==> config.mk <==
export PLATFORM = asap7
export DESIGN_NAME = id_ex_stage
export DESIGN_NICKNAME = d
export VERILOG_FILES = /design/src/rtl/id_ex_stage.sv
export SDC_FILE = /design/constraint.sdc
export NUM_CORES = 1
export LEC_CHECK = 0
export ABC_CLOCK_PERIOD_IN_PS = 350
export BUFFER_PORTS_ARGS = -buffer_cell BUFx2_ASAP7_75t_R
export CORE_ASPECT_RATIO = 1.75
export CORE_UTILIZATION = 55
export CORNER = TC
export DETAILED_ROUTE_END_ITERATION = 16
export HOLD_SLACK_MARGIN = 3.0
export PLACE_DENSITY = 0.84
export SLEW_MARGIN = 20
export SYNTH_ARGS = -nofsm -noshare
export SYNTH_HDL_FRONTEND = slang
export SYNTH_SLANG_ARGS = --single-unit
==> constraint.sdc <==
# times in ps, capacitances in fF
create_clock -name clk -period 350 [get_ports clk]
set_input_delay 35 -clock clk [delete_from_list [all_inputs] [get_ports clk]]
set_output_delay 35 -clock clk [all_outputs]
set_load 5 [all_outputs]
==> src/rtl/id_ex_stage.sv <==
// ID/EX pipeline register with operand forwarding and load-use hazard detection.
//
// Each cycle the decoded instruction in ID is captured into the EX stage. The
// registered rs/rt operands are patched combinationally with results still in
// flight in EX/MEM and MEM/WB, so the ALU always sees the newest value.
// A load in EX whose destination is read by the instruction in ID raises
// o_stall_id for one cycle; a bubble is loaded and the load moves on.
//
// Ports
//   clk, rst_n                 clock, asynchronous active-low reset
//   i_hold                     freeze all state (downstream stall)
//   i_change_pc                branch redirect from EX; flush this stage
//   i_id_*                     decoded instruction fields from ID
//   i_exm_* / i_mwb_*          write-back candidates from EX/MEM and MEM/WB
//   o_stall_id                 hold PC and IF/ID (load-use), combinational
//   o_valid, o_data_rs/_rt,    EX-stage instruction presented to the ALU
//   o_imm, o_funct, o_alu_src,
//   o_pc, o_rd, o_reg_write,
//   o_mem_read, o_mem_write
module id_ex_stage #(
    parameter int DWIDTH    = 32,
    parameter int IMM_WIDTH = 16,
    parameter int PC_WIDTH  = 32,
    parameter int AWIDTH    = 5
) (
    input  logic                 clk,
    input  logic                 rst_n,
    input  logic                 i_hold,
    input  logic                 i_change_pc,
    input  logic                 i_id_valid,
    input  logic [AWIDTH-1:0]    i_id_rs,
    input  logic [AWIDTH-1:0]    i_id_rt,
    input  logic [AWIDTH-1:0]    i_id_rd,
    input  logic                 i_id_uses_rt,
    input  logic [DWIDTH-1:0]    i_id_data_rs,
    input  logic [DWIDTH-1:0]    i_id_data_rt,
    input  logic [IMM_WIDTH-1:0] i_id_imm,
    input  logic [4:0]           i_id_funct,
    input  logic                 i_id_alu_src,
    input  logic [PC_WIDTH-1:0]  i_id_pc,
    input  logic                 i_id_reg_write,
    input  logic                 i_id_mem_read,
    input  logic                 i_id_mem_write,
    input  logic                 i_exm_reg_write,
    input  logic [AWIDTH-1:0]    i_exm_rd,
    input  logic [DWIDTH-1:0]    i_exm_value,
    input  logic                 i_mwb_reg_write,
    input  logic [AWIDTH-1:0]    i_mwb_rd,
    input  logic [DWIDTH-1:0]    i_mwb_value,
    output logic                 o_stall_id,
    output logic                 o_valid,
    output logic [DWIDTH-1:0]    o_data_rs,
    output logic [DWIDTH-1:0]    o_data_rt,
    output logic [IMM_WIDTH-1:0] o_imm,
    output logic [4:0]           o_funct,
    output logic                 o_alu_src,
    output logic [PC_WIDTH-1:0]  o_pc,
    output logic [AWIDTH-1:0]    o_rd,
    output logic                 o_reg_write,
    output logic                 o_mem_read,
    output logic                 o_mem_write
);

    logic                 valid_q;
    logic [AWIDTH-1:0]    rs_q;
    logic [AWIDTH-1:0]    rt_q;
    logic [AWIDTH-1:0]    rd_q;
    logic [DWIDTH-1:0]    data_rs_q;
    logic [DWIDTH-1:0]    data_rt_q;
    logic [IMM_WIDTH-1:0] imm_q;
    logic [4:0]           funct_q;
    logic                 alu_src_q;
    logic [PC_WIDTH-1:0]  pc_q;
    logic                 reg_write_q;
    logic                 mem_read_q;
    logic                 mem_write_q;

    logic                 load_use;
    logic                 bubble;

    // Load in EX feeding the instruction in ID. A redirect kills the ID
    // instruction anyway, so the stall is suppressed and the flush proceeds.
    always_comb begin
        load_use = valid_q & mem_read_q & (rd_q != '0) & i_id_valid
                   & ((i_id_rs == rd_q) | (i_id_uses_rt & (i_id_rt == rd_q)));
        o_stall_id = load_use & ~i_change_pc;
        bubble     = i_change_pc | o_stall_id;
    end

    always_ff @(posedge clk or negedge rst_n) begin
        if (!rst_n) begin
            valid_q     <= 1'b0;
            rs_q        <= '0;
            rt_q        <= '0;
            rd_q        <= '0;
            data_rs_q   <= '0;
            data_rt_q   <= '0;
            imm_q       <= '0;
            funct_q     <= '0;
            alu_src_q   <= 1'b0;
            pc_q        <= '0;
            reg_write_q <= 1'b0;
            mem_read_q  <= 1'b0;
            mem_write_q <= 1'b0;
        end else if (!i_hold) begin
            if (bubble) begin
                // funct 0 is add, so a bubble can never trigger a redirect
                valid_q     <= 1'b0;
                rs_q        <= '0;
                rt_q        <= '0;
                rd_q        <= '0;
                data_rs_q   <= '0;
                data_rt_q   <= '0;
                imm_q       <= '0;
                funct_q     <= '0;
                alu_src_q   <= 1'b0;
                pc_q        <= '0;
                reg_write_q <= 1'b0;
                mem_read_q  <= 1'b0;
                mem_write_q <= 1'b0;
            end else begin
                valid_q     <= i_id_valid;
                rs_q        <= i_id_rs;
                rt_q        <= i_id_rt;
                rd_q        <= i_id_rd;
                data_rs_q   <= i_id_data_rs;
                data_rt_q   <= i_id_data_rt;
                imm_q       <= i_id_imm;
                funct_q     <= i_id_funct;
                alu_src_q   <= i_id_alu_src;
                pc_q        <= i_id_pc;
                reg_write_q <= i_id_valid & i_id_reg_write;
                mem_read_q  <= i_id_valid & i_id_mem_read;
                mem_write_q <= i_id_valid & i_id_mem_write;
            end
        end
    end

    // EX/MEM holds the younger result, so it takes priority over MEM/WB.
    // Register 0 is hard-wired and never forwarded.
    always_comb begin
        o_data_rs = data_rs_q;
        if (i_exm_reg_write && (i_exm_rd != '0) && (i_exm_rd == rs_q))
            o_data_rs = i_exm_value;
        else if (i_mwb_reg_write && (i_mwb_rd != '0) && (i_mwb_rd == rs_q))
            o_data_rs = i_mwb_value;

        o_data_rt = data_rt_q;
        if (i_exm_reg_write && (i_exm_rd != '0) && (i_exm_rd == rt_q))
            o_data_rt = i_exm_value;
        else if (i_mwb_reg_write && (i_mwb_rd != '0) && (i_mwb_rd == rt_q))
            o_data_rt = i_mwb_value;
    end

    assign o_valid     = valid_q;
    assign o_imm       = imm_q;
    assign o_funct     = funct_q;
    assign o_alu_src   = alu_src_q;
    assign o_pc        = pc_q;
    assign o_rd        = rd_q;
    assign o_reg_write = valid_q & reg_write_q;
    assign o_mem_read  = valid_q & mem_read_q;
    assign o_mem_write = valid_q & mem_write_q;

endmodule

==> results.json, run 1 <==
{
  "rsz0062_at_grt": "true",
  "setup_ws_ps": -70.0,
  "worst_pin_slew_ps": 164,
  "fmax_mhz": 2380,
  "gp_congestion": 0.591,
  "synth.avg_cell_area_um2": 0.137,
  "violations": "setup timing",
  "ant_nets": 0,
  "dp_slack_ps": 14.8,
  "synth_cell_type_count": 37,
  "syn2layout_area_growth_pct": 35.5,
  "synth_top_area_cell": "DFFASRHQNx1",
  "clock-root-buffer": "BUFx8",
  "grt_pass1_wl_um": 7340,
  "gr-usage-all-layers": 0.159,
  "power-per-cell-area_mw_per_mm2": 8650,
  "clkPwrFrac": 0.318,
  "cts_tree": "done",
  "n_antenna_cell": 0,
  "io_buffers": 345,
  "intPower_mw": 1.16,
  "die_area_um2": 363,
  "startpoint_type": "flop",
  "drv_slew": 0,
  "p_leak_nw": 159,
  "grtUsagem3": 0.352,
  "slew-limit-headroom": 0.486,
  "finalSetupViolations": 65,
  "slowest_delay_ps": 69,
  "path_class": "flop to output port",
  "rows": 82,
  "vias": 15204,
  "layout_commonest_cell": "BUFx2",
  "min_period_ps": 420,
  "grt_start_max_net_pins": 140,
  "drc": 0,
  "clk_path_buf_depth": 2,
  "synth_top_area_frac": 0.327,
  "seq_area_frac_synth": 0.327,
  "sequentialPowerShare": 0.248,
  "hold_viol": 0,
  "core_area_um2": 283,
  "switching_share": 0.373,
  "grtUsagem4": 0.0568,
  "overflow": 0,
  "cts_buffers": 17,
  "ys_ff_latch": 137,
  "period_share": 1.20,
  "p_total_mw": 1.86,
  "h-tree-depth": 4,
  "synth_warnings": 1,
  "max-vdd-ir-drop_uv": 4230,
  "slowest_stage": "DFFASRHQNx1",
  "place_hpwl_um": 3260,
  "outcome": "finished, violations left",
  "crit_chain": "XNOR2x2 > OR5x1 > BUFx4 > OR3x1 > OA31x2 > BUFx2",
  "netlist_area_um2": 159,
  "maxCapViolCount": 0,
  "avgViaCountPerCell": 7.88,
  "min_path_type": "primary input to flop",
  "insertion_delay_ps": 84,
  "skew_ps": 13.4,
  "fin_nets": 1970,
  "start_util": 0.560,
  "p_sw_mw": 0.693,
  "grt.busiest_layer": "M3",
  "wl_um": 5100,
  "combPwrFrac": 0.434,
  "drive_gt1_frac": 0.452,
  "cp.arrival_ps": 385,
  "die-width_um": 14.8,
  "layout_common_cells": "452 x BUFx2, 141 x INVx1, 137 x AO21x1, 137 x DFFASRHQNx1, 137 x TIEHIx1",
  "clkSinkCount": 137,
  "synthCells": 1155,
  "dr.pass1.iters": 4,
  "critical_path.max_fanout": 16,
  "cp-end-kind": "output port",
  "wl_per_cell_um": 2.65,
  "drt_iter0_markers": 356,
  "grtUsagem2": 0.301,
  "required_ps": 315,
  "clk_pin_slew_worst_paths_ps": 14,
  "num_io_pins": 346,
  "die_h_um": 24.5,
  "synth.area.top_cells": "DFFASRHQNx1 33%, OA31x2 13%, AO22x1 10%",
  "grt_pass1_vias": 13940
}
layout make-up:
type	count	area, um2
multi-input combinational	736	88.5
fill	1195	68.5
sequential	137	51.9
timing repair buffer	580	50.1
inverter	143	6.31
tie	137	5.99
clock buffer	17	5.31
tap	164	4.78
clock inverter	15	1.88
sequential cells by signal (all words and copies together) (netlist names):
name         flops
mem_read_q       1
o_rd             5
rt_q             5
o_pc            32
o_imm           16
o_alu_src        1
data_rt_q       32
rs_q             5
mem_write_q      1
reg_write_q      1
data_rs_q       32
o_valid          1
o_funct          5
timing repair:
action                                  4_1_cts  5_1_grt
setup buffers                                11        2
hold endpoints to repair                    190       26
resized for setup                           103       99
cloned                                        4        3
endpoints found under the setup margin       65       77
pin swaps                                     5        4
hold buffers                                143       26
metrics by stage:
step	area (um2)	setup TNS (ps)	hold WS, ps	utilization	std cells
after floorplan	165	0	13.8	-	1291
after global placement	188	0	59.0	0.664	1708
after detailed placement	188	0	57.7	0.664	1708
after CTS	210	-3686	3.10	0.740	1898
after global routing	215	-4584	3.02	0.758	1929
final	215	-3917	6.76	0.758	1929
cells in the mapped netlist (all sizes together):
library cell / number
OA211: 1
BUF: 138
TIEHI: 1
INV: 143
NOR2: 10
AO21: 137
OA31: 97
NAND3: 2
AND5: 66
OR4: 3
XNOR2: 21
AOI22: 1
AND2: 14
OR2: 5
OAI22: 1
OR5: 6
AND3: 126
AO222: 1
OA21: 32
AO32: 12
NAND2: 7
XOR2: 4
AND4: 1
OAI21: 1
DFFASRHQN: 137
OR3: 64
AO22: 124
metal layers:
layer,wire [um],vias up
M3,2660,1723
M4,770,267
M1,-,5321
M5,314,4
M6,0,2
M2,1360,7887
M7,1,-
cell families after synthesis:
| family | after synthesis | synth area share |
|---|---|---|
| xor+xnor | 25 | 0.0255 |
| compound gates | 407 | 0.346 |
| buf+inv | 281 | 0.115 |
| simple gates | 304 | 0.186 |
| flops | 137 | 0.327 |
| other cells | 1 | 0.000276 |
critical path, delay by kind of cell (launching register included):
family	cells	cell delay [ps]
AND/OR/NAND/NOR	2	83
flip-flops	1	69
XOR/XNOR	1	42
buffers and inverters	2	75
AO/OA/AOI/OAI	1	28
power by group through the flow:
stage               logic, mW  clock network, mW  registers [mW]
floorplan               0.522                  0           0.465
global placement        0.679                  0           0.467
detailed placement      0.684                  0           0.468
CTS                     0.757              0.591           0.460
global route            0.828              0.608           0.463
finish                  0.806              0.591           0.461
final timing paths:
kind | start | end | cells after the start | slack, ps
max in group asynchronous | rst_n | o_imm[11]$_DFFE_PN0N_ | 4 | 235
min in group asynchronous | rst_n | data_rs_q[18]$_DFFE_PN0N_ | 3 | 10
min | i_id_data_rs[10] | data_rs_q[10]$_DFFE_PN0N_ | 4 | 7
min reg2reg | data_rs_q[2]$_DFFE_PN0N_ | data_rs_q[2]$_DFFE_PN0N_ | 3 | 88
max | rt_q[0]$_DFFE_PN0N_ | o_data_rt[31] | 6 | -70
max reg2reg | o_rd[0]$_DFFE_PN0N_ | o_funct[0]$_DFFE_PN0N_ | 7 | 8
No activity file was read; power rests on OpenSTA's default activity.
==> run 2, diff against run 1 <==
ABC_AREA = 1   (was unset)
CORE_UTILIZATION = 53   (was 55)
PLACE_DENSITY = 0.83   (was 0.84)
==> run 2 against run 1 <==
The flow still finishes with violations (setup timing). Global-route usage fell by 0.18 points. Fmax grew 6.2%. Die area down 7.5%. Sequential share of layout area grew 0.63 points. Clock skew decreased by 7.5 ps. Hold slack improved by 5.9 ps. First-iteration DRC count is 35% lower. Setup slack better by 25 ps. Sequential power decreased by 17%. Via count down 14%. Clock-buffer cell count grew 11.
==> results.json, run 2 <==
{
  "outcome": "finished, violations left",
  "violations": "setup timing",
  "avgViaCountPerCell": 6.54,
  "start_util": 0.536,
  "die-width_um": 14.3,
  "wl_per_cell_um": 2.20,
  "yosysMostFrequentCell": "NAND2x1",
  "synth_cell_type_count": 19,
  "cp.arrival_ps": 360,
  "clk_path_buf_depth": 2,
  "h-tree-depth": 4,
  "layout_commonest_cell": "BUFx2",
  "wl_m3_um": 2360,
  "synthArstFlopShare": 1.00,
  "synth.area.top_cells": "DFFASRHQNx1 37%, OAI21x1 17%, NAND2x1 16%",
  "die_area_um2": 336,
  "p_leak_nw": 174,
  "grt_pass1_vias": 12674,
  "clkSinkCount": 137,
  "gr-usage-all-layers": 0.157,
  "period_share": 1.13,
  "cts_tree": "done",
  "wl_m4_um": 542,
  "syn2layout_area_growth_pct": 49.5,
  "insertion_delay_ps": 79,
  "critical_path.max_fanout": 7,
  "wl_um": 4420,
  "fin_area_um2": 209,
  "synth_common_cells": "263 x NAND2x1, 206 x OAI21x1, 137 x DFFASRHQNx1, 128 x AOI21x1, 125 x INVx1",
  "rsz0062_at_grt": "true",
  "skew_ps": 5.93,
  "fin_nets": 2057,
  "ant_nets": 0,
  "synth-simple-area-share": 0.233,
  "synth_warnings": 1,
  "rows": 79,
  "max-vdd-ir-drop_uv": 3710,
  "min_path_type": "primary input to flop",
  "synth_top_area_frac": 0.371,
  "min_period_ps": 395,
  "synth.avg_cell_area_um2": 0.130,
  "placed_cell_area_um2": 174,
  "dr.pass1.iters": 3,
  "startpoint_type": "flop",
  "nFillCells": 1034,
  "worst_pin_slew_ps": 153,
  "setup_ws_ps": -45.3,
  "num_io_pins": 346,
  "synthCells": 1074,
  "netlist_area_um2": 140,
  "n_antenna_cell": 0,
  "cts_buffers": 17,
  "power-per-cell-area_mw_per_mm2": 7270,
  "synth_compound_area_frac": 0.278,
  "drt-m2-wl_um": 1250,
  "drc": 0,
  "place_hpwl_um": 2780,
  "drive_gt1_frac": 0.420,
  "holdWs_ps": 12.7,
  "layout_common_cells": "569 x BUFx2, 262 x NAND2x1, 206 x OAI21x1",
  "clock-root-buffer": "BUFx8",
  "hold_viol": 0,
  "overflow": 0,
  "yosys.area_share.xor_xnor": 0.0344,
  "vias": 13142,
  "maxCapViolCount": 0,
  "synth_comb_area_leader": "compound AO/OA/AOI/OAI gates",
  "synth_top_area_cell": "DFFASRHQNx1",
  "gp_congestion": 0.583,
  "path_class": "flop to output port",
  "fmax_mhz": 2530,
  "required_ps": 315,
  "seq_area_frac_synth": 0.371,
  "finalSetupViolations": 64,
  "clk_pin_slew_worst_paths_ps": 12,
  "grt_pass1_wl_um": 6690,
  "synth_fa_ha_area_frac": 0,
  "ys_ff_latch": 137,
  "drv_slew": 0,
  "cp-end-kind": "output port",
  "io_buffers": 345,
  "synth_ff_type": "DFFASRHQNx1",
  "drt_iter0_markers": 230,
  "grt_start_max_net_pins": 124,
  "slew-limit-headroom": 0.522,
  "die_h_um": 23.5,
  "core_area_um2": 261
}
[run 2: cell types whose count changed after synthesis, moves of 19 or more]
cell / delta
AOI21x1: +128
AND3x1: -123
OAI21x1: +205
OA21x2: -32
AO22x1: -124
NAND2x1: +257
OR3x1: -62
AO21x1: -137
BUFx6f: -19
BUFx3: -31
OA31x2: -97
AND5x1: -65
NOR2x1: +67
[run 2: cell type report]
| class | count | area, um2 | area share |
|---|---|---|---|
| flip-flops and latches | 137 | 51.9 | 0.248 |
| clock buffers | 28 | 6.88 | 0.0329 |
| repair buffers | 685 | 56.7 | 0.271 |
| well taps | 158 | 4.61 | 0.0220 |
| tie cells | 137 | 5.99 | 0.0286 |
| clock inverters | 4 | 0.335 | 0.00160 |
| inverters | 131 | 5.90 | 0.0282 |
| multi-input cells | 730 | 77.1 | 0.368 |
[run 2: what timing repair did]
item                       in CTS  in global routing
resized for setup              66                 65
setup endpoints to repair      64                 64
gates cloned                    6                  7
hold buffers                  278                  2
hold endpoints to repair      196                  2
pin swaps                      10                 14
setup buffers                   5                 14
[run 2: cell families (layout without fill, tap and decap cells)]
logic type | after synthesis | after routing
and+or+nand+nor | 366 | 366
AOI/OAI and AO/OA | 334 | 334
buffers and inverters | 206 | 848
DFF | 137 | 137
xor gates and xnor gates | 30 | 30
other | 1 | 137
[run 2: critical path, stage by stage, from the launching register on]
cell         delay [ps]
DFFASRHQNx1          62
BUFx3                25
XNOR2x2              29
NOR2x1               12
NAND3x1              26
NOR2x2               32
BUFx12f              30
AOI21x1              18
AOI21x1              13
BUFx3                26
[run 2: report_power, final]
part,internal (mW),total [mW],switching [mW]
registers,0.367,0.383,0.0155
logic,0.210,0.519,0.309
clock network,0.409,0.621,0.213
total,0.986,1.52,0.537
[run 2: worst paths after layout]
kind	start	slack, ps	endpoint	cells after the start
worst max-delay path	rs_q[0]$_DFFE_PN0N_	-45	o_data_rs[26]	9
worst min-delay path	i_change_pc	13	o_valid$_DFFE_PN0N_	5
worst max register to register	o_rd[2]$_DFFE_PN0N_	22	o_imm[13]$_DFFE_PN0N_	7
worst min register to register	o_pc[29]$_DFFE_PN0N_	68	o_pc[29]$_DFFE_PN0N_	3
max in group asynchronous	rst_n	218	data_rs_q[26]$_DFFE_PN0N_	5
min in group asynchronous	rst_n	20	data_rt_q[26]$_DFFE_PN0N_	4
[run 2: metal layers]
layer | up-vias | track usage | share of wire
M3 | 1161 | 0.344 | 0.53
M6 | 0 | 0 | 0
M5 | 0 | 0.0696 | 0.061
M1 | 4765 | - | -
M7 | - | 0 | 0
M2 | 7000 | 0.302 | 0.28
M4 | 216 | 0.0507 | 0.12
[run 2: through the flow]
step / std cells / setup TNS (ps) / setup WS, ps / util / power, mW
after CTS: 1986 / -2564 / -44.7 / 0.781 / 1.50
after global placement: 1665 / 0 / 20.0 / 0.665 / 0.816
after global routing: 2010 / -3268 / -58.5 / 0.801 / 1.56
after detailed placement: 1665 / 0 / 20.7 / 0.665 / 0.820
after floorplan: 1210 / 0 / 51.7 / - / 0.683
final: 2010 / -2498 / -45.3 / 0.801 / 1.52
==> run 3, diff against run 2 <==
PLACE_DENSITY = 0.84   (was 0.83)
==> run 3 against run 2 <==
The run still ends with setup timing unresolved. Via count is 0.83% lower. Clock-buffer cell count down 1. Global-route usage about the same. Non-clock buffer count down 17. Routed wire length decreased by 0.11%. Hold slack better by 0.38 ps. Combinational power about the same. Critical endpoint is now o_data_rt[16]. Largest cell class unchanged.
==> results.json, run 3 (same netlist as run 2, synthesis figures left out) <==
{
  "start_util": 0.536,
  "outcome": "finished, violations left",
  "cts_buffers": 17,
  "min_path_type": "primary input to flop",
  "rows": 79,
  "finalSetupViolations": 64,
  "required_ps": 315,
  "syn2layout_area_growth_pct": 48.1,
  "nFillCells": 971,
  "clk_path_buf_depth": 2,
  "post-route-util": 0.793,
  "dp_slack_ps": 14.0,
  "wl_um": 4410,
  "n_antenna_cell": 0,
  "grt_start_max_net_pins": 124,
  "io_buffers": 345,
  "fmax_mhz": 2530,
  "hold_viol": 0,
  "die-width_um": 14.3,
  "violations": "setup timing",
  "vias": 13033,
  "min-delay-start": "i_id_pc[30]",
  "die_area_um2": 336,
  "setup_ws_ps": -46.0,
  "startpoint_type": "flop",
  "slew-limit-headroom": 0.424,
  "p_leak_nw": 168,
  "drive_gt1_frac": 0.420,
  "clock-root-buffer": "BUFx8",
  "min_period_ps": 396,
  "num_io_pins": 346,
  "clk_pin_slew_worst_paths_ps": 14,
  "gr-usage-all-layers": 0.157,
  "overflow": 0,
  "cp.arrival_ps": 361,
  "grt_pass1_wl_um": 6670,
  "die_h_um": 23.5,
  "p_total_mw": 1.52,
  "fin_nets": 2040,
  "min_to": "o_pc[30]$_DFFE_PN0N_",
  "h-tree-depth": 4,
  "clkSinkCount": 137,
  "core_area_um2": 261,
  "worstReg2RegStart": "o_rd[2]$_DFFE_PN0N_",
  "drv_slew": 0,
  "period_share": 1.13,
  "grt_pass1_vias": 12426,
  "cp-end-kind": "output port",
  "drc": 0,
  "dr.pass1.iters": 4,
  "r2r_end": "data_rt_q[20]$_DFFE_PN0N_",
  "insertion_delay_ps": 78,
  "rr_worst_depth": 9,
  "skew_ps": 6.06,
  "whs_path_depth": 5,
  "power-per-cell-area_mw_per_mm2": 7300,
  "reg2reg_setup_slack_ps": 0.9,
  "path_class": "flop to output port",
  "wl_per_cell_um": 2.22,
  "critical_path.max_fanout": 32,
  "tns_ps": -2324,
  "cts_tree": "done",
  "maxCapViolCount": 0,
  "layout_commonest_cell": "BUFx2",
  "drt_iter0_markers": 278,
  "layout_common_cells": "562 x BUFx2, 263 x NAND2x1, 206 x OAI21x1",
  "gp_congestion": 0.588,
  "place_hpwl_um": 2820,
  "ant_nets": 0,
  "worst_pin_slew_ps": 184,
  "avgViaCountPerCell": 6.54,
  "rsz0062_at_grt": "true",
  "holdWs_ps": 13.1,
  "max-vdd-ir-drop_uv": 4740
}
[run 3: timing repair]
item                                    4_1_cts  5_1_grt
gates cloned                                  3        3
setup buffers                                 1        8
resized for setup                            97       41
endpoints found under the setup margin       64       99
pin swaps                                     3       21
hold buffers                                280        0
endpoints found under the hold margin       196        0
[run 3: per-layer routing]
metal  wire length (um)  GRT usage  vias up  share of wire
M7                    0          0        -              0
M6                    0          0        0              0
M5                  248     0.0621        0          0.056
M4                  518     0.0488      221           0.12
M3                 2390      0.344     1172           0.54
M2                 1250      0.310     6910           0.28
M1                    -          -     4730              -
[run 3: worst max-delay path, stage by stage (launching register included)]
cell         delay (ps)
DFFASRHQNx1          67
XNOR2x2              42
NOR2x1               16
NAND3x1              17
BUFx6f               28
OAI21x1              34
AOI21x1              17
BUFx3                27
[run 3: final cells by class]
cell class / count / area [um2] / area share
Sequential cell: 137 / 51.9 / 0.250
Clock buffer: 27 / 6.77 / 0.0326
Inverter: 131 / 5.90 / 0.0285
Tie cell: 137 / 5.99 / 0.0289
Clock inverter: 4 / 0.335 / 0.00162
Timing Repair Buffer: 668 / 54.2 / 0.261
Multi-Input combinational cell: 730 / 77.7 / 0.375
Tap cell: 158 / 4.61 / 0.0222
[run 3: power breakdown]
part | switching, mW | internal [mW]
Clock | 0.211 | 0.404
Combinational | 0.309 | 0.207
Sequential | 0.0162 | 0.367
[run 3: worst max-delay path by stage]
stage                   startpoint       endpoint  slack, ps  cells after the start
6_report       rt_q[3]$_DFFE_PN0N_  o_data_rt[16]        -46                      7
5_1_grt        rt_q[3]$_DFFE_PN0N_  o_data_rt[20]        -57                      7
4_1_cts        rs_q[2]$_DFFE_PN0N_   o_data_rs[4]        -39                      8
3_5_place_dp   rs_q[2]$_DFFE_PN0N_  o_data_rs[28]         14                      7
3_3_place_gp   rs_q[2]$_DFFE_PN0N_  o_data_rs[30]         16                      7
2_1_floorplan  rt_q[0]$_DFFE_PN0N_  o_data_rt[10]         52                      7
[run 3: per-stage QoR]
| step | std cells | cell area (um2) |
|---|---|---|
| floorplan | 1210 | 146 |
| global placement | 1665 | 174 |
| detailed placement | 1665 | 174 |
| CTS | 1980 | 204 |
| global route | 1992 | 207 |
| finish | 1992 | 207 |
